File: config.mk
export PLATFORM = ihp-sg13g2
export DESIGN_NAME = roic_frame_capture_flat
export DESIGN_NICKNAME = d
export VERILOG_FILES = /design/src/rtl/roic_pkg.sv /design/src/rtl/roic_frame_capture_if.sv /design/src/rtl/roic_pingpong_ram.sv /design/src/rtl/roic_frame_capture.sv /design/src/flat_wrapper.sv
export SDC_FILE = /design/constraint.sdc
export NUM_CORES = 1
export LEC_CHECK = 0
export ABC_AREA = 1
export BUFFER_PORTS_ARGS = -buffer_cell sg13g2_buf_2
export CAP_MARGIN = 20
export CELL_PAD_IN_SITES_DETAIL_PLACEMENT = 1
export CELL_PAD_IN_SITES_GLOBAL_PLACEMENT = 2
export CORE_AREA = 30 30 286 289
export CTS_CLUSTER_DIAMETER = 100
export DETAILED_ROUTE_END_ITERATION = 16
export DIE_AREA = 0 0 316 319
export HOLD_SLACK_MARGIN = 0.15
export PLACE_DENSITY_LB_ADDON = 0.1
export SLEW_MARGIN = 20
export SYNTH_ARGS = -nofsm -noshare
export SYNTH_HDL_FRONTEND = slang
export SYNTH_SLANG_ARGS = --single-unit
export TNS_END_PERCENT = 20
File: constraint.sdc
create_clock -name clk -period 5.1 [get_ports clk]
set_input_delay 1.02 -clock clk [delete_from_list [all_inputs] [get_ports clk]]
set_output_delay 1.02 -clock clk [all_outputs]
set_load 0.02 [all_outputs]
File: src/rtl/roic_pkg.sv
// Shared defaults, FSM state encodings and pixel addressing for the ROIC frame
// capture block.
package roic_pkg;

    localparam int unsigned ROIC_ROWS = 3;
    localparam int unsigned ROIC_COLS = 3;
    localparam int unsigned ROIC_AW   = 3;
    localparam int unsigned ROIC_DW   = 12;
    localparam int unsigned ROIC_CW   = 8;

    typedef enum logic [1:0] {
        W_IDLE,
        W_INTG,
        W_READ
    } wstate_e;

    typedef enum logic {
        R_IDLE,
        R_STREAM
    } rstate_e;

    function automatic int unsigned pix_idx(input int unsigned r,
                                            input int unsigned c,
                                            input int unsigned cols);
        return r * cols + c;
    endfunction

endpackage

File: src/rtl/roic_frame_capture_if.sv
// Raster-order pixel stream with valid/ready handshake toward the host/packetiser.
interface roic_frame_capture_if #(
    parameter int unsigned AW = 3,
    parameter int unsigned DW = 12
) ();

    logic          out_valid;
    logic          out_ready;
    logic [DW-1:0] out_data;
    logic [AW-1:0] out_row;
    logic [AW-1:0] out_col;
    logic          out_sof;
    logic          out_eof;

    modport master (
        output out_valid,
        input  out_ready,
        output out_data,
        output out_row,
        output out_col,
        output out_sof,
        output out_eof
    );

    modport slave (
        input  out_valid,
        output out_ready,
        input  out_data,
        input  out_row,
        input  out_col,
        input  out_sof,
        input  out_eof
    );

endinterface

File: src/rtl/roic_pingpong_ram.sv
// Two-bank frame store: one write port and one registered read port, each with
// its own bank select.
module roic_pingpong_ram #(
    parameter int unsigned DEPTH = 9,
    parameter int unsigned DW    = 12,
    parameter int unsigned IW    = 4
) (
    input  logic          clk,
    input  logic          rst,
    input  logic          we_i,
    input  logic          wr_bank_i,
    input  logic [IW-1:0] wr_addr_i,
    input  logic [DW-1:0] wr_data_i,
    input  logic          rd_en_i,
    input  logic          rd_bank_i,
    input  logic [IW-1:0] rd_addr_i,
    output logic [DW-1:0] rd_data_o
);

    logic [DW-1:0] bank0_q [DEPTH];
    logic [DW-1:0] bank1_q [DEPTH];
    logic [DW-1:0] rd_data_q;

    always_ff @(posedge clk) begin
        if (we_i) begin
            if (wr_bank_i) begin
                bank1_q[wr_addr_i] <= wr_data_i;
            end else begin
                bank0_q[wr_addr_i] <= wr_data_i;
            end
        end
    end

    always_ff @(posedge clk) begin
        if (rst) begin
            rd_data_q <= '0;
        end else if (rd_en_i) begin
            rd_data_q <= rd_bank_i ? bank1_q[rd_addr_i] : bank0_q[rd_addr_i];
        end
    end

    assign rd_data_o = rd_data_q;

endmodule

File: src/rtl/roic_frame_capture.sv
// Assembles scanner-timed ADC samples into ROWS x COLS frames in a ping-pong
// buffer and streams completed frames out in raster order.
module roic_frame_capture
    import roic_pkg::*;
#(
    parameter int unsigned ROWS = ROIC_ROWS,
    parameter int unsigned COLS = ROIC_COLS,
    parameter int unsigned AW   = ROIC_AW,
    parameter int unsigned DW   = ROIC_DW,
    parameter int unsigned CW   = ROIC_CW
) (
    input  logic                   clk,
    input  logic                   master_rst,
    input  logic                   fsync,
    input  logic                   intg,
    input  logic [AW-1:0]          row,
    input  logic [AW-1:0]          col,
    input  logic                   adc_valid,
    input  logic [DW-1:0]          adc_data,
    roic_frame_capture_if.master   out,
    output logic [CW-1:0]          drop_cnt,
    output logic                   frame_err
);

    localparam int unsigned NPIX = ROWS * COLS;
    localparam int unsigned IW   = (NPIX > 1) ? $clog2(NPIX) : 1;

    // Write side state
    wstate_e         w_state_q;
    logic [NPIX-1:0] mask_q;
    logic [NPIX-1:0] mask_d;
    logic            w_sel_q;
    logic            skip_q;
    logic [1:0]      full_q;
    logic [CW-1:0]   drop_q;
    logic            err_q;

    logic            in_range;
    logic [IW-1:0]   wr_idx;
    logic            sample;
    logic            accept;
    logic            abort;
    logic            wr_block;
    logic            complete;
    logic            commit;
    logic            drop;

    // Read side state
    rstate_e         r_state_q;
    logic            r_sel_q;
    logic            valid_q;
    logic [IW-1:0]   ptr_q;
    logic [AW-1:0]   orow_q;
    logic [AW-1:0]   ocol_q;
    logic            sof_q;
    logic            eof_q;

    logic            hs;
    logic            start;
    logic            adv;
    logic            rd_release;
    logic [IW-1:0]   nidx;
    logic [AW-1:0]   nrow;
    logic [AW-1:0]   ncol;
    logic            neof;
    logic            rd_bank;
    logic [DW-1:0]   rd_data;

    always_comb begin
        in_range = (32'(row) < ROWS) && (32'(col) < COLS);
        wr_idx   = IW'(pix_idx(32'(row), 32'(col), COLS));
        sample   = (w_state_q == W_READ) && adc_valid && !fsync;
        accept   = sample && in_range;
        abort    = fsync && (w_state_q != W_IDLE);
        wr_block = full_q[w_sel_q];
        mask_d   = mask_q;
        if (accept) begin
            mask_d[wr_idx] = 1'b1;
        end
        complete = accept && (&mask_d);
        // A frame commits only if its target bank stayed free for the whole
        // capture; otherwise the samples never reached the RAM and it is dropped.
        commit   = complete && !skip_q && !wr_block;
        drop     = (complete && !commit) || abort;
    end

    always_ff @(posedge clk) begin
        if (master_rst) begin
            w_state_q <= W_IDLE;
            mask_q    <= '0;
            w_sel_q   <= 1'b0;
            skip_q    <= 1'b0;
            full_q    <= '0;
            drop_q    <= '0;
            err_q     <= 1'b0;
        end else begin
            if (rd_release) begin
                full_q[r_sel_q] <= 1'b0;
            end
            if (commit) begin
                full_q[w_sel_q] <= 1'b1;
            end
            if (drop && (drop_q != '1)) begin
                drop_q <= drop_q + CW'(1);
            end
            if (abort || (sample && !in_range)) begin
                err_q <= 1'b1;
            end
            case (w_state_q)
                W_IDLE: begin
                    if (fsync) begin
                        w_state_q <= W_INTG;
                        mask_q    <= '0;
                        skip_q    <= 1'b0;
                    end
                end
                W_INTG: begin
                    if (fsync) begin
                        mask_q <= '0;
                        skip_q <= 1'b0;
                    end else if (!intg) begin
                        w_state_q <= W_READ;
                    end
                end
                W_READ: begin
                    if (fsync) begin
                        w_state_q <= W_INTG;
                        mask_q    <= '0;
                        skip_q    <= 1'b0;
                    end else if (accept) begin
                        mask_q <= mask_d;
                        skip_q <= skip_q | wr_block;
                        if (complete) begin
                            w_state_q <= W_IDLE;
                            if (commit) begin
                                w_sel_q <= ~w_sel_q;
                            end
                        end
                    end
                end
                default: w_state_q <= W_IDLE;
            endcase
        end
    end

    always_comb begin
        hs         = valid_q && out.out_ready;
        start      = (r_state_q == R_IDLE) && full_q[~w_sel_q];
        rd_release = (r_state_q == R_STREAM) && hs && eof_q;
        adv        = (r_state_q == R_STREAM) && hs && !eof_q;
        nidx       = ptr_q;
        nrow       = orow_q;
        ncol       = ocol_q;
        if (start) begin
            nidx = '0;
            nrow = '0;
            ncol = '0;
        end else if (adv) begin
            nidx = ptr_q + IW'(1);
            if (ocol_q == AW'(COLS - 1)) begin
                ncol = '0;
                nrow = orow_q + AW'(1);
            end else begin
                ncol = ocol_q + AW'(1);
            end
        end
        neof    = (nrow == AW'(ROWS - 1)) && (ncol == AW'(COLS - 1));
        rd_bank = start ? ~w_sel_q : r_sel_q;
    end

    always_ff @(posedge clk) begin
        if (master_rst) begin
            r_state_q <= R_IDLE;
            r_sel_q   <= 1'b0;
            valid_q   <= 1'b0;
            ptr_q     <= '0;
            orow_q    <= '0;
            ocol_q    <= '0;
            sof_q     <= 1'b0;
            eof_q     <= 1'b0;
        end else begin
            case (r_state_q)
                R_IDLE: begin
                    if (start) begin
                        r_state_q <= R_STREAM;
                        r_sel_q   <= ~w_sel_q;
                        valid_q   <= 1'b1;
                        ptr_q     <= nidx;
                        orow_q    <= nrow;
                        ocol_q    <= ncol;
                        sof_q     <= 1'b1;
                        eof_q     <= neof;
                    end
                end
                R_STREAM: begin
                    if (rd_release) begin
                        r_state_q <= R_IDLE;
                        valid_q   <= 1'b0;
                        sof_q     <= 1'b0;
                        eof_q     <= 1'b0;
                    end else if (adv) begin
                        ptr_q  <= nidx;
                        orow_q <= nrow;
                        ocol_q <= ncol;
                        sof_q  <= 1'b0;
                        eof_q  <= neof;
                    end
                end
                default: r_state_q <= R_IDLE;
            endcase
        end
    end

    roic_pingpong_ram #(
        .DEPTH (NPIX),
        .DW    (DW),
        .IW    (IW)
    ) u_ram (
        .clk       (clk),
        .rst       (master_rst),
        .we_i      (accept && !wr_block),
        .wr_bank_i (w_sel_q),
        .wr_addr_i (wr_idx),
        .wr_data_i (adc_data),
        .rd_en_i   (start || adv),
        .rd_bank_i (rd_bank),
        .rd_addr_i (nidx),
        .rd_data_o (rd_data)
    );

    assign out.out_valid = valid_q;
    assign out.out_data  = rd_data;
    assign out.out_row   = orow_q;
    assign out.out_col   = ocol_q;
    assign out.out_sof   = sof_q;
    assign out.out_eof   = eof_q;
    assign drop_cnt      = drop_q;
    assign frame_err     = err_q;

endmodule

File: src/flat_wrapper.sv
// flat-port wrapper written by rule: the top's interface ports become plain ports
module roic_frame_capture_flat import roic_pkg::*;
#(
    parameter int unsigned ROWS = ROIC_ROWS,
    parameter int unsigned COLS = ROIC_COLS,
    parameter int unsigned AW   = ROIC_AW,
    parameter int unsigned DW   = ROIC_DW,
    parameter int unsigned CW   = ROIC_CW
)
  (clk, master_rst, fsync, intg, row, col, adc_valid, adc_data, drop_cnt, frame_err, out_out_valid, out_out_ready, out_out_data, out_out_row, out_out_col, out_out_sof, out_out_eof);
  roic_frame_capture_if #(.AW(AW), .DW(DW)) out_i ();
  input  logic clk;
  input  logic master_rst;
  input  logic fsync;
  input  logic intg;
  input  logic [AW-1:0] row;
  input  logic [AW-1:0] col;
  input  logic adc_valid;
  input  logic [DW-1:0] adc_data;
  output logic [CW-1:0] drop_cnt;
  output logic frame_err;
  output wire logic [$bits(out_i.out_valid)-1:0] out_out_valid;
  input wire logic [$bits(out_i.out_ready)-1:0] out_out_ready;
  output wire logic [$bits(out_i.out_data)-1:0] out_out_data;
  output wire logic [$bits(out_i.out_row)-1:0] out_out_row;
  output wire logic [$bits(out_i.out_col)-1:0] out_out_col;
  output wire logic [$bits(out_i.out_sof)-1:0] out_out_sof;
  output wire logic [$bits(out_i.out_eof)-1:0] out_out_eof;
  assign out_out_valid = out_i.out_valid;
  assign out_i.out_ready = out_out_ready;
  assign out_out_data = out_i.out_data;
  assign out_out_row = out_i.out_row;
  assign out_out_col = out_i.out_col;
  assign out_out_sof = out_i.out_sof;
  assign out_out_eof = out_i.out_eof;
  roic_frame_capture #(.ROWS(ROWS), .COLS(COLS), .AW(AW), .DW(DW), .CW(CW)) u_core (.clk(clk), .master_rst(master_rst), .fsync(fsync), .intg(intg), .row(row), .col(col), .adc_valid(adc_valid), .adc_data(adc_data), .out(out_i), .drop_cnt(drop_cnt), .frame_err(frame_err));
endmodule
File: ihp-sg13g2_excerpts/config.mk
# Some lines of ihp-sg13g2/config.mk
# The design's config.mk overrides what is set with ?=.
export DONT_USE_CELLS += \
sg13g2_lgcp_1 \
sg13g2_sighold \
sg13g2_slgcp_1 \
sg13g2_dfrbp_2
export IO_PLACER_V ?= Metal2
export IO_PLACER_H ?= Metal3
export MIN_ROUTING_LAYER    ?= Metal2
export MAX_ROUTING_LAYER    ?= Metal5
File: ihp-sg13g2_excerpts/tech.lef
# Some lines of ihp-sg13g2/lef/sg13g2_tech.lef
LAYER Metal2
  TYPE ROUTING ;
  DIRECTION VERTICAL ;
  PITCH 0.48 ;
  WIDTH 0.20 ;
END Metal2
LAYER Metal3
  TYPE ROUTING ;
  DIRECTION HORIZONTAL ;
  PITCH 0.42 ;
  WIDTH 0.20 ;
END Metal3
LAYER Metal4
  TYPE ROUTING ;
  DIRECTION VERTICAL ;
  PITCH 0.48 ;
  WIDTH 0.20 ;
END Metal4
LAYER Metal5
  TYPE ROUTING ;
  DIRECTION HORIZONTAL ;
  PITCH 0.42 ;
  WIDTH 0.20 ;
END Metal5
# Some lines of ihp-sg13g2/lef/sg13g2_stdcell.lef
SITE CoreSite
  CLASS CORE ;
  SIZE 0.48 BY 3.78 ;
END CoreSite
File: ihp-sg13g2_excerpts/setRC.tcl
# Some lines of ihp-sg13g2/setRC.tcl
# Resistance in kohm and capacitance in pF, per um of wire. Final timing uses extracted values instead.
set_layer_rc -layer Metal2 -resistance 2.53519E-03 -capacitance 1.69121E-04
set_layer_rc -layer Metal3 -resistance 1.54329E-03 -capacitance 1.82832E-04
set_layer_rc -layer Metal4 -resistance 6.31424E-04 -capacitance 1.66454E-04
set_layer_rc -layer Metal5 -resistance 6.84051E-04 -capacitance 8.57431E-05
set_wire_rc -signal -resistance 2.07259E-03 -capacitance 1.73072E-04
set_wire_rc -clock -resistance 2.48603E-03 -capacitance 1.44812E-04
File: ihp-sg13g2_excerpts/cells.lib
/* Parts of the Liberty data used for synthesis and timing (excerpt, values as in the source). It
   holds, for a selection of cell families, the type with the most total area after synthesis (run
   1). It also covers part of the worst setup path after synthesis (run 1). Delay tables are given
   for some arcs of that path, cut to the rows and columns near its slews and loads. The other
   tables are samples, cut to their first index points. Everything else is left out. */
/* ihp-sg13g2/lib/sg13g2_stdcell_typ_1p20V_25C.lib */
library (sg13g2_stdcell_typ_1p20V_25C) {
  delay_model : table_lookup;
  capacitive_load_unit (1,pf);
  leakage_power_unit : "1pW";
  time_unit : "1ns";
  voltage_unit : "1V";
  nom_temperature : 25;
  nom_voltage : 1.2;
  operating_conditions (sg13g2_stdcell_typ_1p20V_25C) {
    process : 1;
    temperature : 25;
    voltage : 1.2;
  }
  lu_table_template (TIMING_DELAY_7x7ds1) {
    variable_1 : input_net_transition;
    variable_2 : total_output_net_capacitance;
  }
  power_lut_template (passive_POWER_7x1ds1) {
    variable_1 : input_transition_time;
  }
  cell (sg13g2_a21oi_1) {
    area : 9.072;
    cell_leakage_power : 114.477;
    pin (Y) {
      direction : "output";
      function : "!((A1*A2)+B1)";
      timing () {
        related_pin : "A1";
        timing_sense : negative_unate;
        timing_type : combinational;
        cell_fall (TIMING_DELAY_7x7ds1) {
          index_1 ("0.0186, 0.0966");
          index_2 ("0.001, 0.0234, 0.039");
          values ( \
            "0.0394872, 0.134277, 0.198303", \
            "0.0686326, 0.176287, 0.240891" \
          );
        }
      }
    }
    pin (A1) {
      direction : "input";
      capacitance : 0.00301392;
      rise_capacitance : 0.00298592;
      fall_capacitance : 0.00304192;
    }
    pin (A2) {
      direction : "input";
      capacitance : 0.00304949;
      rise_capacitance : 0.00309582;
      fall_capacitance : 0.00300316;
    }
    pin (B1) {
      direction : "input";
      capacitance : 0.00287829;
      rise_capacitance : 0.0029488;
      fall_capacitance : 0.00280779;
    }
  }
  cell (sg13g2_buf_4) {
    area : 14.5152;
    pin (X) {
      direction : "output";
      function : "A";
      timing () {
        related_pin : "A";
        timing_sense : positive_unate;
        timing_type : combinational;
        cell_fall (TIMING_DELAY_7x7ds1) {
          index_1 ("0.0186, 0.0966");
          index_2 ("0.001, 0.0936");
          values ( \
            "0.0624446, 0.126646", \
            "0.0998451, 0.165055" \
          );
        }
      }
    }
    pin (A) {
      direction : "input";
      capacitance : 0.00370215;
      rise_capacitance : 0.0038592;
      fall_capacitance : 0.00354511;
    }
  }
  cell (sg13g2_dfrbpq_1) {
    area : 48.9888;
    cell_leakage_power : 510.516;
    pin (Q) {
      direction : "output";
      function : "IQ";
    }
    pin (CLK) {
      direction : "input";
      capacitance : 0.00276968;
      rise_capacitance : 0.00296935;
      fall_capacitance : 0.00253673;
      internal_power () {
        rise_power (passive_POWER_7x1ds1) {
          index_1 ("0.0186, 0.0966, 0.174");
          values ( \
            "0.0110468, 0.0106605, 0.0106869" \
          );
        }
      }
    }
    pin (D) {
      direction : "input";
      capacitance : 0.00141962;
      rise_capacitance : 0.00140953;
      fall_capacitance : 0.00142972;
    }
    pin (RESET_B) {
      direction : "input";
      capacitance : 0.00508666;
      rise_capacitance : 0.00509659;
      fall_capacitance : 0.00507838;
    }
    ff (IQ,IQN) {
      clear : "RESET_B'";
      clocked_on : "CLK";
      next_state : "D";
    }
  }
  cell (sg13g2_inv_1) {
    area : 5.4432;
    cell_leakage_power : 63.0032;
    pin (Y) {
      direction : "output";
      function : "!(A)";
    }
    pin (A) {
      direction : "input";
      capacitance : 0.00286745;
      rise_capacitance : 0.0029192;
      fall_capacitance : 0.00281571;
    }
  }
  cell (sg13g2_nand2_1) {
    area : 7.2576;
    cell_leakage_power : 81.2456;
    pin (Y) {
      direction : "output";
      function : "!(A*B)";
    }
    pin (A) {
      direction : "input";
      capacitance : 0.00288593;
      rise_capacitance : 0.00292764;
      fall_capacitance : 0.00284422;
    }
    pin (B) {
      direction : "input";
      capacitance : 0.00297812;
      rise_capacitance : 0.00309603;
      fall_capacitance : 0.0028602;
    }
  }
  cell (sg13g2_nand2_2) {
    area : 10.8864;
    pin (Y) {
      direction : "output";
      function : "!(A*B)";
      timing () {
        related_pin : "A";
        timing_sense : negative_unate;
        timing_type : combinational;
        cell_fall (TIMING_DELAY_7x7ds1) {
          index_1 ("0.0186, 0.0966, 0.174");
          index_2 ("0.001, 0.0468, 0.078");
          values ( \
            "0.027759, 0.128487, 0.194985", \
            "0.0486642, 0.169885, 0.237191", \
            "0.0604594, 0.205843, 0.277278" \
          );
        }
      }
    }
    pin (A) {
      direction : "input";
      capacitance : 0.00559162;
      rise_capacitance : 0.00568422;
      fall_capacitance : 0.00549903;
    }
    pin (B) {
      direction : "input";
      capacitance : 0.00571313;
      rise_capacitance : 0.00595231;
      fall_capacitance : 0.00547395;
    }
  }
  cell (sg13g2_nor2_2) {
    area : 10.8864;
    pin (Y) {
      direction : "output";
      function : "!(A+B)";
      timing () {
        related_pin : "B";
        timing_sense : negative_unate;
        timing_type : combinational;
        cell_rise (TIMING_DELAY_7x7ds1) {
          index_1 ("0.0186, 0.0966, 0.174");
          index_2 ("0.001, 0.0234, 0.039");
          values ( \
            "0.0310609, 0.0993172, 0.144975", \
            "0.0515849, 0.133242, 0.179925", \
            "0.062146, 0.161613, 0.212425" \
          );
        }
      }
    }
    pin (A) {
      direction : "input";
      capacitance : 0.00580332;
      rise_capacitance : 0.0057576;
      fall_capacitance : 0.00584904;
    }
    pin (B) {
      direction : "input";
      capacitance : 0.00560432;
      rise_capacitance : 0.00575112;
      fall_capacitance : 0.00545751;
    }
  }
  cell (sg13g2_o21ai_1) {
    area : 9.072;
    cell_leakage_power : 126.64;
    pin (Y) {
      direction : "output";
      function : "!((A1+A2)*B1)";
      timing () {
        related_pin : "A2";
        timing_sense : negative_unate;
        timing_type : combinational;
        cell_rise (TIMING_DELAY_7x7ds1) {
          index_1 ("0.0186, 0.0966");
          index_2 ("0.001, 0.0234");
          values ( \
            "0.0584838, 0.216364", \
            "0.0878974, 0.251992" \
          );
        }
      }
    }
    pin (A1) {
      direction : "input";
      capacitance : 0.00337155;
      rise_capacitance : 0.00346418;
      fall_capacitance : 0.00327892;
    }
    pin (A2) {
      direction : "input";
      capacitance : 0.0033406;
      rise_capacitance : 0.00352754;
      fall_capacitance : 0.00315366;
    }
    pin (B1) {
      direction : "input";
      capacitance : 0.00320963;
      rise_capacitance : 0.00329962;
      fall_capacitance : 0.00311964;
    }
  }
}
-- After elaboration in Yosys (flattened, before gate mapping)
Memory sizes are Yosys's and may differ from the RTL's.
Cells that the tools add are included.
Widths: inputs -> output; s select.
- memories: 2
- memory bits (writable): 216
- bits in registers: 51
- word-level logic and storage cells: 169
- equal/unequal tests: 17
- add/subtract/negate cells: 5
- reduce and logical (&&, ||, !) cells: 41
- order comparisons: 9
- multiply operators: 1
- bitwise logic cells: 8
- muxes and demuxes: 70
- memory list (name ; depth ; bits a word ; read ports ; clocked after Yosys merged registers in ; wr ports ; line ; RTL):
    u_core.u_ram.bank0_q ; 9 ; 12 ; 1 ; 0 ; 1 ; roic_pingpong_ram.sv:20 ; logic [DW-1:0] bank0_q [DEPTH];
    u_core.u_ram.bank1_q ; 9 ; 12 ; 1 ; 0 ; 1 ; roic_pingpong_ram.sv:21 ; logic [DW-1:0] bank1_q [DEPTH];
- operators with widths (kind ; number):
    $mux 3 ; 12
    $mux 9 ; 4
    $mux 1 ; 26
    $logic_and 1x1->1 ; 21
    $mux 4 ; 5
    $mux 2 ; 9
    $pmux 9 s2 ; 1
    $mux 12 ; 1
    $ne 2x2->1 const B ; 6
    $pmux 3 s2 ; 2
    $pmux 1 s2 ; 5
    $reduce_and 5->1 ; 2
    $eq 3x2->1 const B ; 3
    $or 9x9->9 ; 1
    $reduce_and 9->1 ; 1
    $add 8x1->8 const B ; 1
    $ne 8x8->1 const B ; 1
    $pmux 4 s2 ; 1
    $add 3x1->3 const B ; 2
    $logic_not 1->1 ; 6
    $lt 1x2->1 const B ; 3
    $lt 3x2->1 const B ; 2
    $ne 3x2->1 const B ; 2
    $pmux 2 s3 ; 1
    other kinds (23) ; 33

-- Depth between registers and ports, before layout
Gate-level depths: netlist (run 1).
- depth after elaboration: 16
- gate-level depth with buffers: 22
- gate-level depth less buffers: 21

-- By module
A second synthesis (run 1) with hierarchy kept.
- cells, all modules: 1580
- area, all modules: 24673.9 µm²
- modules (own cells, without submodules) (module ; times used ; area each (µm²) ; cells an instance):
    roic_pingpong_ram ; 1 ; 20522.7 ; 1268
    roic_frame_capture ; 1 ; 4151.2 ; 312

-- Worst setup path after synthesis (run 1)
No wires, ideal clock.
- kind: input port to flip-flop
- start: input port out_out_ready
- end: register u_core.u_ram.rd_data_q[7] (netlist: u_core.u_ram.rd_data_o[7])
- required time: 4.976 ns
- cell stages on the path: 16
- setup time: 0.124 ns
- data arrival time: 2.249 ns
- setup slack: 2.727 ns
- path through: nand3_1 > nor2_2 > nand2_2 > nor2_2 > nand2_2 > nand2_1 > nor2_2 > buf_4 > buf_8 > buf_8 > o21ai_1 > a21oi_1 > nor3_1 > nand2b_1 > a21oi_1 > a21oi_1
- cells in the longest elaborated chain, start to end: 7
- elaborated cells on any way between the ends: 9
- classes of those cells: 3 x mux; 4 x reduce/logical; 2 x memory
- ends and longest elaborated chain (item ; line ; RTL):
    start, declared ; flat_wrapper.sv:23 ; input wire logic [$bits(out_i.out_ready)-1:0] out_out_ready;
    $logic_and 1x1->1 * ; roic_frame_capture.sv:147 ; hs = valid_q && out.out_ready;
    $logic_and 1x1->1 * (2 in series) ; roic_frame_capture.sv:150 ; adv = (r_state_q == R_STREAM) && hs && !eof_q;
    $mux 4 ; roic_frame_capture.sv:158 ; end else if (adv) begin
    $mux 4 ; roic_frame_capture.sv:154 ; if (start) begin
    $mem_v2 9x12, on equally long branches ; n/a ;
    $mux 12 ; roic_pingpong_ram.sv:38 ; rd_data_q <= rd_bank_i ? bank1_q[rd_addr_i] : bank0_q[rd_addr_i];
    end signal, assigned ; roic_pingpong_ram.sv:38 ;
    end, declared ; roic_pingpong_ram.sv:22 ; logic [DW-1:0] rd_data_q;
Mark *: on every way between the ends. The rest lies on a longest branch, timed or not.
A chain may end at the register's enable or synchronous reset.

-- Worst setup path after layout (run 1)
- start: input port out_out_ready
- end: register u_core.u_ram.rd_data_q[10] (netlist: u_core.u_ram.rd_data_o[10])
Same word-level chain as after synthesis.

-- Cells and area after synthesis (run 1), for the excerpt's cell types
- cells by type (cell type ; number ; area of all instances (µm²)):
    dfrbpq_1 ; 267 ; 13080.0
    o21ai_1 ; 293 ; 2658.1
    nand2_1 ; 325 ; 2358.7
    a21oi_1 ; 111 ; 1007.0
    inv_1 ; 105 ; 571.5
    nand2_2 ; 18 ; 196.0
    buf_4 ; 8 ; 116.1
    nor2_2 ; 10 ; 108.9
    other types (25) ; 410 ; 3853.6
    total ; 1547 ; 23949.9

-- Cell delays on the worst setup path before layout (run 1)
No wires, ideal clock.
- kind: input port to flip-flop
- arrival at the input port: 1.0200 ns
- arcs (cell type ; arc ; transitions ; slew at the input (ns) ; fanout ; output load (pF) ; arc delay (ns)):
    nand3_1 ; C -> Y ; rise -> fall ; 0.0000 ; 4 ; 0.0140 ; 0.1287
    nor2_2 ; B -> Y ; fall -> rise ; 0.1468 ; 3 ; 0.0116 ; 0.1026
    nand2_2 ; A -> Y ; rise -> fall ; 0.0861 ; 3 ; 0.0112 ; 0.0721
    nor2_2 ; B -> Y ; fall -> rise ; 0.0563 ; 3 ; 0.0144 ; 0.0858
    nand2_2 ; A -> Y ; rise -> fall ; 0.0818 ; 2 ; 0.0079 ; 0.0624
    nand2_1 ; A -> Y ; fall -> rise ; 0.0470 ; 1 ; 0.0058 ; 0.0456
    nor2_2 ; B -> Y ; rise -> fall ; 0.0461 ; 1 ; 0.0036 ; 0.0304
    buf_4 ; A -> X ; fall -> fall ; 0.0265 ; 6 ; 0.0356 ; 0.0902
    buf_8 ; A -> X ; fall -> fall ; 0.0417 ; 10 ; 0.0583 ; 0.0944
    buf_8 ; A -> X ; fall -> fall ; 0.0378 ; 10 ; 0.0306 ; 0.0826
    o21ai_1 ; A2 -> Y ; fall -> rise ; 0.0276 ; 1 ; 0.0031 ; 0.0767
    a21oi_1 ; A2 -> Y ; rise -> fall ; 0.0687 ; 1 ; 0.0030 ; 0.0713
    nor3_1 ; B -> Y ; fall -> rise ; 0.0470 ; 1 ; 0.0023 ; 0.0918
    nand2b_1 ; A_N -> Y ; rise -> rise ; 0.0727 ; 1 ; 0.0030 ; 0.0811
    a21oi_1 ; A1 -> Y ; rise -> fall ; 0.0316 ; 1 ; 0.0030 ; 0.0532
    a21oi_1 ; A1 -> Y ; fall -> rise ; 0.0516 ; 1 ; 0.0014 ; 0.0602
- data arrival time: 2.2492 ns
- required time: 4.9758 ns
- setup slack: 2.7266 ns

==> qor.yml, run 1 <==
fp-row-count: 68
path_buf_inv: 6
post_drt_wl_per_cell_um: 28.0
status: "finished clean"
htreeDepth: 3
post-route-min-period_ns: 3.12
vdd.ir_drop.worst_uv: 2780
yosys_warnings: 1
remaining_drc_errors: 0
crit_slowest_cell: "nor3_2"
syn_area_per_cell_um2: 15.5
clkTransAtPathRegs_ns: 0.03
grt_max_degree: 9
finalSetupTns_ns: 0
fin_nets: 1986
path_cells: "buf_2 > nand3_1 > nor2_2 > nand2_2 > nand2_1 > inv_1 > nor3_2 > inv_2 > buf_1 > buf_1 > buf_1 > a21oi_1 > o21ai_1 > a21o_1 > nand3_1 > nand2b_1 > a21oi_1 > a21oi_1"
routed-via-count: 11100
routed_wl_mm: 55.1
cts-hold-fix-buffers: 0
track_usage_pct: 7.14
cts.sinks: 267
syn_area_um2: 24000
synth-seq-cells: 267
start_kind: "input port"
taps: 0
holdWs_ns: 0.285
worst_hold_path_type: "flip-flop to flip-flop"
first_iter_violations: 432
critical_path_class: "input port to flip-flop"
antenna_left: 0
start_util_pct: 36.5
cp.arrival_ns: 3.31
skew_ns: 0.00710
avgViaCountPerCell: 5.63
cts_resized: 0
drive_gt1_share_pct: 7.68
holdPathStages: 2
n_antenna_cell: 0
drv_fanout: 0
cts-root-buf: "buf_8"
numPortBuffers: 53
dieArea_um2: 101000
dp_hpwl_mm: 42.6
r2r_cells: 18
grt_pass1_vias: 11800
dr.pass1.iters: 4
cts_setup_buffers: 0
grt_pass1_wl_mm: 83.9
end_kind: "flip-flop"
tritoncts: "built"
gp_congestion: 0.471
critPathMaxFanout: 8
overflow: 0
placeableCoreArea_um2: 65600
rsz0062_at_grt: "false"
die_w_um: 316
seq_area_frac_synth_pct: 54.6
cp_top_family: "simple AND/OR/NAND/NOR gates"
clk_path_buf_depth: 3
ioPinCount: 54
numCtsBuffers: 43
power_mw: 4.90
setup_viol: 0
max_stage_delay_ns: 0.43
synthToLayoutAreaGrowth_pct: 19.3
maxCapViolCount: 0
synthesis.instances: 1547
dieHeight_um: 319
clock_latency_ns: 0.31
max_freq_ghz: 0.320
hold_violations: 0
p_per_area_nw_per_um2: 172
period_share_pct: 61.3
leakagePower_nw: 2270
required_ns: 5.28
slew_headroom_pct: 77.6
antenna_found_initial: 0
synth.distinct_cells: 33
slew_viol_final: 0
max_slew.worst_pin.slew_ns: 0.563
crit_cells: 18
-- synth_stat cells, drive strengths merged --
cell | n | share of area (%)
nand3 | 108 | 4.1
nand4 | 7 | 0.32
a21oi | 117 | 4.6
nor2 | 49 | 1.6
nor4 | 2 | 0.091
xor2 | 4 | 0.24
tiehi | 1 | 0.030
nand2b | 94 | 3.6
buf | 103 | 4.1
nand3b | 1 | 0.053
and3 | 8 | 0.42
mux2 | 2 | 0.15
dfrbpq | 267 | 55
a22oi | 6 | 0.27
and2 | 1 | 0.038
nand2 | 343 | 11
inv | 115 | 2.8
o21ai | 293 | 11
xnor2 | 3 | 0.18
a21o | 7 | 0.37
nor3 | 10 | 0.41
nor2b | 6 | 0.26
-- sequential cells by signal, indices dropped and copies added, names as in the netlist, 2 cells and up --
| name | count |
|---|---|
| u_core.ptr_q | 4 |
| u_core.drop_cnt | 8 |
| u_core.u_ram.bank0_q | 108 |
| u_core.u_ram.rd_data_o | 12 |
| u_core.mask_q | 9 |
| u_core.full_q | 2 |
| u_core.out.out_col | 3 |
| u_core.out.out_row | 3 |
| u_core.u_ram.bank1_q | 108 |
| u_core.w_state_q | 2 |
-- area by class of cell --
cell class,instances,area (um^2)
Clock buffer,50,2070
Fill cell,4637,37100
Inverter,115,662
Multi-Input combinational cell,1061,9210
Sequential cell,267,13100
Tie cell,267,1940
Timing Repair Buffer,207,1600
-- cells in the final DEF (no fill, tap or decap), types with 8 or more instances in the layout --
| cell | Yosys | layout |
|---|---|---|
| nand2_1 | 325 | 325 |
| o21ai_1 | 293 | 293 |
| dfrbpq_1 | 267 | 267 |
| tiehi | 1 | 267 |
| buf_1 | 65 | 154 |
| a21oi_1 | 111 | 111 |
| nand3_1 | 108 | 108 |
| inv_1 | 105 | 105 |
| nand2b_1 | 93 | 93 |
| buf_2 | 21 | 53 |
| buf_16 | 0 | 41 |
| nor2_1 | 39 | 39 |
| nand2_2 | 18 | 18 |
| nor2_2 | 10 | 10 |
| nor3_1 | 9 | 9 |
| buf_8 | 9 | 9 |
| and3_1 | 8 | 8 |
-- metal layers --
layer	track usage [%]	share of wire [%]	vias up	routed length (um)
Metal5	0	0	-	0
Metal4	0	1.1	0	603
Metal3	11.7	45	72	24800
Metal2	17.4	54	5110	29700
Metal1	-	-	5889	-
-- cells by family after synthesis --
family | synth area share (%)
other cells | 0.0303
mux | 0.152
simple gates | 21.6
xor+xnor | 0.424
compound gates | 16.3
buf+inv | 6.90
flops | 54.6
-- final timing paths --
kind	from	end	slack, ns
worst max register to register	u_core.w_sel_q$_SDFFE_PP0P_	u_core.u_ram.rd_data_o[10]$_SDFFE_PP0P_	2.30
worst max-delay path	out_out_ready	u_core.u_ram.rd_data_o[10]$_SDFFE_PP0P_	1.98
worst min-delay path	u_core.u_ram.bank0_q[7][5]$_DFFE_PP_	u_core.u_ram.bank0_q[7][5]$_DFFE_PP_	0.28
worst min register to register	u_core.u_ram.bank0_q[7][5]$_DFFE_PP_	u_core.u_ram.bank0_q[7][5]$_DFFE_PP_	0.28
-- power breakdown --
part           internal (mW)  total, mW  switching (mW)
registers               2.84       2.85         0.00204
logic                 0.0196     0.0941          0.0743
clock network           1.29       1.96           0.664
-- through the flow --
step                worst slack, ns  area [um^2]  std cells  util (%)
finish                         1.98        28600       1967      43.5
global route                   1.70        28600       1967      43.5
CTS                            1.95        28600       1967      43.5
detailed placement             1.60        26500       1917      40.4
global placement               1.67        26500       1917      40.4
floorplan                      2.73        25900       1813         -
-- worst min-delay path, cell delays in order, from the launching register on --
cell and delay [ns]:
dfrbpq_1 0.17, nand2_1 0.04, o21ai_1 0.04
Note: power is estimated with default switching activity, not from simulation.
==> inputs of run 2 (changes only) <==
Settings changed: ABC_AREA 1 to 0, CORE_AREA 30 30 286 289 to 30 30 285 288, DIE_AREA 0 0 316 319 to 0 0 315 318.
Clock period 5.1 ns to 3.1 ns, I/O delays scaled along.
==> qor.yml, run 2 <==
status: "finished clean"  # unchanged
worst_slack_ns: 0.541  # was 1.98 ns
yosysMostFrequentCell: "dfrbpq_1"  # was nand2_1
rrSetupSlack_ns: 0.65  # was 2.30 ns
drv_fanout: 0  # unchanged
numCtsBuffers: 43  # unchanged
path_cells: "buf_2 > nand3_1 > nor3_1 > xor2_1 > nand2_1 > buf_1 > buf_1 > mux4_1 > mux2_1 > nor2_1 > nor4_1"  # was buf_2 > nand3_1 > nor2_2 > nand2_2 > nand2_1 > inv_1 > nor3_2 > inv_2 > buf_1 > buf_1 > buf_1 > a21oi_1 > o21ai_1 > a21o_1 > nand3_1 > nand2b_1 > a21oi_1 > a21oi_1
taps: 0  # unchanged
yosys_warnings: 1  # unchanged
max_slew.worst_pin.slew_ns: 0.512  # was 0.563 ns
tritoncts: "built"  # unchanged
rsz0062_at_grt: "false"  # unchanged
grt_pass1_vias: 9774  # was 11800
clk_path_buf_depth: 3  # unchanged
grt_max_degree: 9  # unchanged
place_area_um2: 26200  # was 26500 um^2
track_usage_pct: 6.50  # was 7.14%
overflow: 0  # unchanged
wl_metal3_mm: 24.0  # was 24.8 mm
register_area_um2: 13100  # unchanged
slew_headroom_pct: 79.6  # was 77.6%
first_iter_violations: 304  # was 432
avgViaCountPerCell: 5.91  # was 5.63
syn_area_per_cell_um2: 22.1  # was 15.5 um^2
die_w_um: 315  # was 316 um
remaining_drc_errors: 0  # unchanged
post-route-min-period_ns: 2.56
fin_nets: 1468  # was 1986
grt_pass1_wl_mm: 74.2  # was 83.9 mm
holdWs_ns: 0.295  # was 0.285 ns
fill_cells: 4171  # was 4637
p_per_area_nw_per_um2: 284  # was 172 nW/um^2
maxCapViolCount: 0  # unchanged
n_antenna_cell: 0  # unchanged
period_share_pct: 82.5
worst_hold_path_type: "flip-flop to flip-flop"  # unchanged
max_freq_ghz: 0.391
clock_latency_ns: 0.31  # about the same
synthesis.instances: 1078  # was 1547
crit_slowest_cell: "nor3_1"  # was nor3_2
top_layer: "Metal4"  # unchanged
drive_gt1_share_pct: 9.38  # was 7.68%
start_util_pct: 36.5  # about the same
vdd.ir_drop.worst_uv: 3530  # was 2780 uV
syn_area_um2: 23900  # was 24000 um^2
finalSetupTns_ns: 0  # unchanged
dp_hpwl_mm: 38.0  # was 42.6 mm
clkTransAtPathRegs_ns: 0.03  # about the same
wl_metal4_um: 181  # was 603 um
cp.arrival_ns: 2.74  # was 3.31 ns
fp-row-count: 68  # unchanged
routed-via-count: 8563  # was 11100
utilization_pct: 43.2  # was 43.5%
wl_metal2_mm: 25.3  # was 29.7 mm
ioPinCount: 54  # unchanged
synth_top_area_share_pct: 54.8  # was 54.6%
antenna_found_initial: 0  # unchanged
hold_violations: 0  # unchanged
synth-seq-cells: 267  # unchanged
cts.sinks: 267  # unchanged
synthToLayoutAreaGrowth_pct: 18.3  # was 19.3%
mostFrequentLayoutCells: "267 x dfrbpq_1, 267 x tiehi, 253 x mux2_1, 85 x buf_1, 72 x nand2_1"  # was 325 x nand2_1, 293 x o21ai_1, 267 x dfrbpq_1, 267 x tiehi, 154 x buf_1
required_ns: 3.28  # was 5.28 ns
synthFlopType: "dfrbpq_1"  # unchanged
path_buf_inv: 3  # was 6
dieHeight_um: 318  # was 319 um
post_drt_wl_per_cell_um: 34.1  # was 28.0 um
dr.pass1.iters: 4  # unchanged
skew_ns: 0.00959  # was 0.00710 ns
synthTopCellsByArea: "dfrbpq_1 55%, mux2_1 19%, mux4_1 5.7%"  # was dfrbpq_1 55%, o21ai_1 11%, nand2_1 9.8%
dieArea_um2: 100000  # was 101000 um^2
cp_common_cell: "buf_1"
post-place-ws_ns: 0.219  # was 1.60 ns
cp_top_family: "simple AND/OR/NAND/NOR gates"  # unchanged
critPathMaxFanout: 8  # unchanged
cts-root-buf: "buf_8"  # unchanged
cts-hold-fix-buffers: 0  # unchanged
start_kind: "input port"  # unchanged
numPortBuffers: 53  # unchanged
design_area_um2: 28200  # was 28600 um^2
leakagePower_nw: 2380  # was 2270 nW
multi_input_area_um2: 9740  # was 9210 um^2
htreeDepth: 3  # unchanged
cts_setup_buffers: 0  # unchanged
slew_viol_final: 0  # unchanged
critical_path_class: "input port to flip-flop"  # unchanged
seq_area_frac_synth_pct: 54.8  # was 54.6%
placeableCoreArea_um2: 65400  # was 65600 um^2
routed_wl_mm: 49.5  # was 55.1 mm
antenna_left: 0  # unchanged
netlist.top_cell.by_area: "dfrbpq_1"  # unchanged
cts_resized: 0  # unchanged
max_stage_delay_ns: 0.34  # was 0.43 ns
synthTopCellsByCount: "267 x dfrbpq_1, 253 x mux2_1, 86 x buf_1"  # was 325 x nand2_1, 293 x o21ai_1, 267 x dfrbpq_1
synth.distinct_cells: 38  # was 33
setup_viol: 0  # unchanged
gp_congestion: 0.473  # was 0.471
end_kind: "flip-flop"  # unchanged
[run 2: routing by layer]
| layer | global-route usage [%] | up-vias |
|---|---|---|
| Metal1 | - | 4580 |
| Metal2 | 14.6 | 3938 |
| Metal3 | 11.6 | 45 |
| Metal4 | 0 | 0 |
| Metal5 | 0 | - |
[run 2: cell families after synthesis]
kind of cell / after synthesis / share of synthesized area [%]
flip-flops: 267 / 54.8
AND/OR/NAND/NOR: 270 / 10.1
multiplexers: 290 / 25.1
XOR/XNOR: 9 / 0.547
other: 1 / 0.0304
buffers and inverters: 122 / 4.37
AO/OA/AOI/OAI: 119 / 5.08
[run 2: per-stage QoR]
step,instances,total power [mW]
global route,1450,8.19
finish,1450,8.01
floorplan,1344,4.83
global placement,1399,4.86
detailed placement,1399,4.86
CTS,1450,8.04
[run 2: final timing paths]
path,from,endpoint,cells past startpoint
worst min register to register,u_core.u_ram.rd_data_o[2]$_SDFFE_PP0P_,u_core.u_ram.rd_data_o[2]$_SDFFE_PP0P_,2
worst max-delay path,out_out_ready,u_core.u_ram.rd_data_o[4]$_SDFFE_PP0P_,11
worst max register to register,u_core.r_state_q$_SDFF_PP0_,u_core.u_ram.rd_data_o[4]$_SDFFE_PP0P_,10
worst min-delay path,u_core.u_ram.rd_data_o[2]$_SDFFE_PP0P_,u_core.u_ram.rd_data_o[2]$_SDFFE_PP0P_,2
[run 2: layout make-up]
class	count	share of cell area (%)
clock buffer	50	7.26
clock inverter	1	0.0257
inverter	16	0.315
multi-input combinational	688	34.5
sequential	267	46.3
tie	267	6.86
timing repair buffer	161	4.72
[run 2: worst min-delay path: cells and delay by family (launching register included)]
kind               cells  cell delay [ns]
and+or+nand+nor        1             0.04
DFF                    1             0.18
AOI/OAI and AO/OA      1             0.04
[run 2: report_power, final]
| group | internal [mW] | total, mW | switching, mW |
|---|---|---|---|
| logic | 0.0362 | 0.144 | 0.107 |
| registers | 4.68 | 4.68 | 0.00423 |
| clock network | 2.10 | 3.18 | 1.08 |
==> inputs of run 3 (changes only) <==
Clock period 3.1 ns to 2.6 ns, I/O delays scaled along.
==> qor.yml, run 3 (synthesized netlist as in run 2, its figures left out) <==
p_per_area_nw_per_um2: 336  # was 284 nW/um^2
htreeDepth: 3  # unchanged
antenna_found_initial: 0  # unchanged
max_stage_delay_ns: 0.35  # was 0.34 ns
ioPinCount: 54  # unchanged
dr.pass1.iters: 4  # unchanged
cp-endpoint: "u_core.drop_cnt[1]$_SDFFE_PP0P_"  # was u_core.u_ram.rd_data_o[4]$_SDFFE_PP0P_
tritoncts: "built"  # unchanged
hold_violations: 0  # unchanged
drive_gt1_share_pct: 9.99  # was 9.38%
cts_setup_buffers: 0  # unchanged
numPortBuffers: 53  # unchanged
overflow: 0  # unchanged
dieArea_um2: 100000  # unchanged
routed-via-count: 8548  # was 8563
finalSetupTns_ns: 0  # unchanged
setup_viol: 0  # unchanged
critPathMaxFanout: 8  # unchanged
synthToLayoutAreaGrowth_pct: 19.1  # was 18.3%
clkTransAtPathRegs_ns: 0.03  # about the same
skew_ns: 0.0127  # was 0.00959 ns
clock_latency_ns: 0.31  # about the same
cts.sinks: 267  # unchanged
track_usage_pct: 6.42  # was 6.50%
clk_path_buf_depth: 3  # unchanged
startpoint: "col[1]"  # was out_out_ready
crit_slowest_cell: "a221oi_1"  # was nor3_1
cts-root-buf: "buf_8"  # unchanged
rsz0062_at_grt: "false"  # unchanged
remaining_drc_errors: 0  # unchanged
path_cells: "buf_2 > buf_1 > xor2_1 > mux2_2 > nand4_1 > a221oi_1 > nand4_1 > buf_2 > a221oi_1 > mux2_1"  # was buf_2 > nand3_1 > nor3_1 > xor2_1 > nand2_1 > buf_1 > buf_1 > mux4_1 > mux2_1 > nor2_1 > nor4_1
rr_endpoint: "u_core.drop_cnt[1]$_SDFFE_PP0P_"  # was u_core.u_ram.rd_data_o[4]$_SDFFE_PP0P_
power_mw: 9.55  # was 8.01 mW
slew_headroom_pct: 81.1  # was 79.6%
drv_fanout: 0  # unchanged
n_antenna_cell: 0  # unchanged
numCtsBuffers: 43  # unchanged
dieHeight_um: 318  # unchanged
period_share_pct: 82.5
antenna_left: 0  # unchanged
cts_resized: 0  # unchanged
stdcell_count: 1462  # was 1450
r2r_start: "u_core.w_state_q[1]$_SDFFE_PP0P_"  # was u_core.r_state_q$_SDFF_PP0_
rrSetupSlack_ns: 0.46  # was 0.65 ns
start_kind: "input port"  # unchanged
post-route-min-period_ns: 2.15
cp.arrival_ns: 2.34  # was 2.74 ns
fp-row-count: 68  # unchanged
grt_max_degree: 9  # unchanged
placeableCoreArea_um2: 65400  # unchanged
leakagePower_nw: 2360  # was 2380 nW
taps: 0  # unchanged
max_slew.worst_pin.slew_ns: 0.474  # was 0.512 ns
fin_nets: 1480  # was 1468
required_ns: 2.79  # was 3.28 ns
post_drt_wl_per_cell_um: 33.4  # was 34.1 um
cts-hold-fix-buffers: 0  # unchanged
maxCapViolCount: 0  # unchanged
grt_pass1_vias: 9982  # was 9774
holdWs_ns: 0.292  # was 0.295 ns
status: "finished clean"  # unchanged
dp.cells: 1411  # was 1399
vdd.ir_drop.worst_uv: 3390  # was 3530 uV
end_kind: "flip-flop"  # unchanged
gp_congestion: 0.471  # was 0.473
routed_wl_mm: 48.8  # was 49.5 mm
first_iter_violations: 238  # was 304
avgViaCountPerCell: 5.85  # was 5.91
die_w_um: 315  # unchanged
worst_hold_path_type: "flip-flop to flip-flop"  # unchanged
dp_hpwl_mm: 37.7  # was 38.0 mm
start_util_pct: 36.5  # unchanged
max_freq_ghz: 0.466
mostFrequentLayoutCells: "267 x dfrbpq_1, 267 x tiehi, 253 x mux2_1, 87 x buf_1, 74 x buf_2"  # was 267 x dfrbpq_1, 267 x tiehi, 253 x mux2_1, 85 x buf_1, 72 x nand2_1
critical_path_class: "input port to flip-flop"  # unchanged
r2r_cells: 9  # was 10
slew_viol_final: 0  # unchanged
grt_pass1_wl_mm: 74.4  # was 74.2 mm
[run 3: area by class of cell]
cell class	instances	area (um^2)
fillers	4204	37000
clock inverters	1	7.26
flip-flops and latches	267	13100
clock buffers	50	2050
inverters	16	88.9
tie cells	267	1940
repair buffers	173	1520
multi-input cells	688	9740
[run 3: report_power, final]
| group | switching (mW) | internal [mW] |
|---|---|---|
| registers | 0.00499 | 5.58 |
| logic | 0.130 | 0.0431 |
| clock network | 1.28 | 2.51 |
| total | 1.42 | 8.13 |
[run 3: metrics by stage]
stage	area, um^2	util, %	worst slack [ns]
after floorplan	25800	-	0.365
after global placement	26400	40.3	0.116
after detailed placement	26400	40.3	0.121
after CTS	28400	43.5	0.428
after global routing	28400	43.5	0.212
final	28400	43.5	0.454
[run 3: layer usage]
| layer | vias to the layer above | track usage [%] | wire [um] |
|---|---|---|---|
| Metal1 | 4612 | - | - |
| Metal2 | 3895 | 14.2 | 24600 |
| Metal3 | 41 | 11.6 | 24000 |
| Metal4 | 0 | 0 | 243 |
| Metal5 | - | 0 | 0 |
[run 3: worst min-delay path by stage]
stage / startpoint / endpoint / slack, ns / cells past startpoint
floorplan: u_core.mask_q[3]$_SDFFE_PP0P_ / u_core.mask_q[3]$_SDFFE_PP0P_ / 0.28 / 2
global placement: u_core.u_ram.rd_data_o[2]$_SDFFE_PP0P_ / u_core.u_ram.rd_data_o[2]$_SDFFE_PP0P_ / 0.29 / 2
detailed placement: u_core.u_ram.rd_data_o[2]$_SDFFE_PP0P_ / u_core.u_ram.rd_data_o[2]$_SDFFE_PP0P_ / 0.29 / 2
CTS: u_core.u_ram.rd_data_o[2]$_SDFFE_PP0P_ / u_core.u_ram.rd_data_o[2]$_SDFFE_PP0P_ / 0.30 / 2
global route: u_core.u_ram.bank0_q[1][9]$_DFFE_PP_ / u_core.u_ram.bank0_q[1][9]$_DFFE_PP_ / 0.32 / 1
finish: u_core.u_ram.rd_data_o[2]$_SDFFE_PP0P_ / u_core.u_ram.rd_data_o[2]$_SDFFE_PP0P_ / 0.29 / 2
[run 3: critical path, delay by kind of cell]
family	cells	cell delay, ns
AOI/OAI and AO/OA	2	0.57
xor gates and xnor gates	1	0.18
buffers and inverters	3	0.35
muxes	2	0.37
and+or+nand+nor	2	0.33
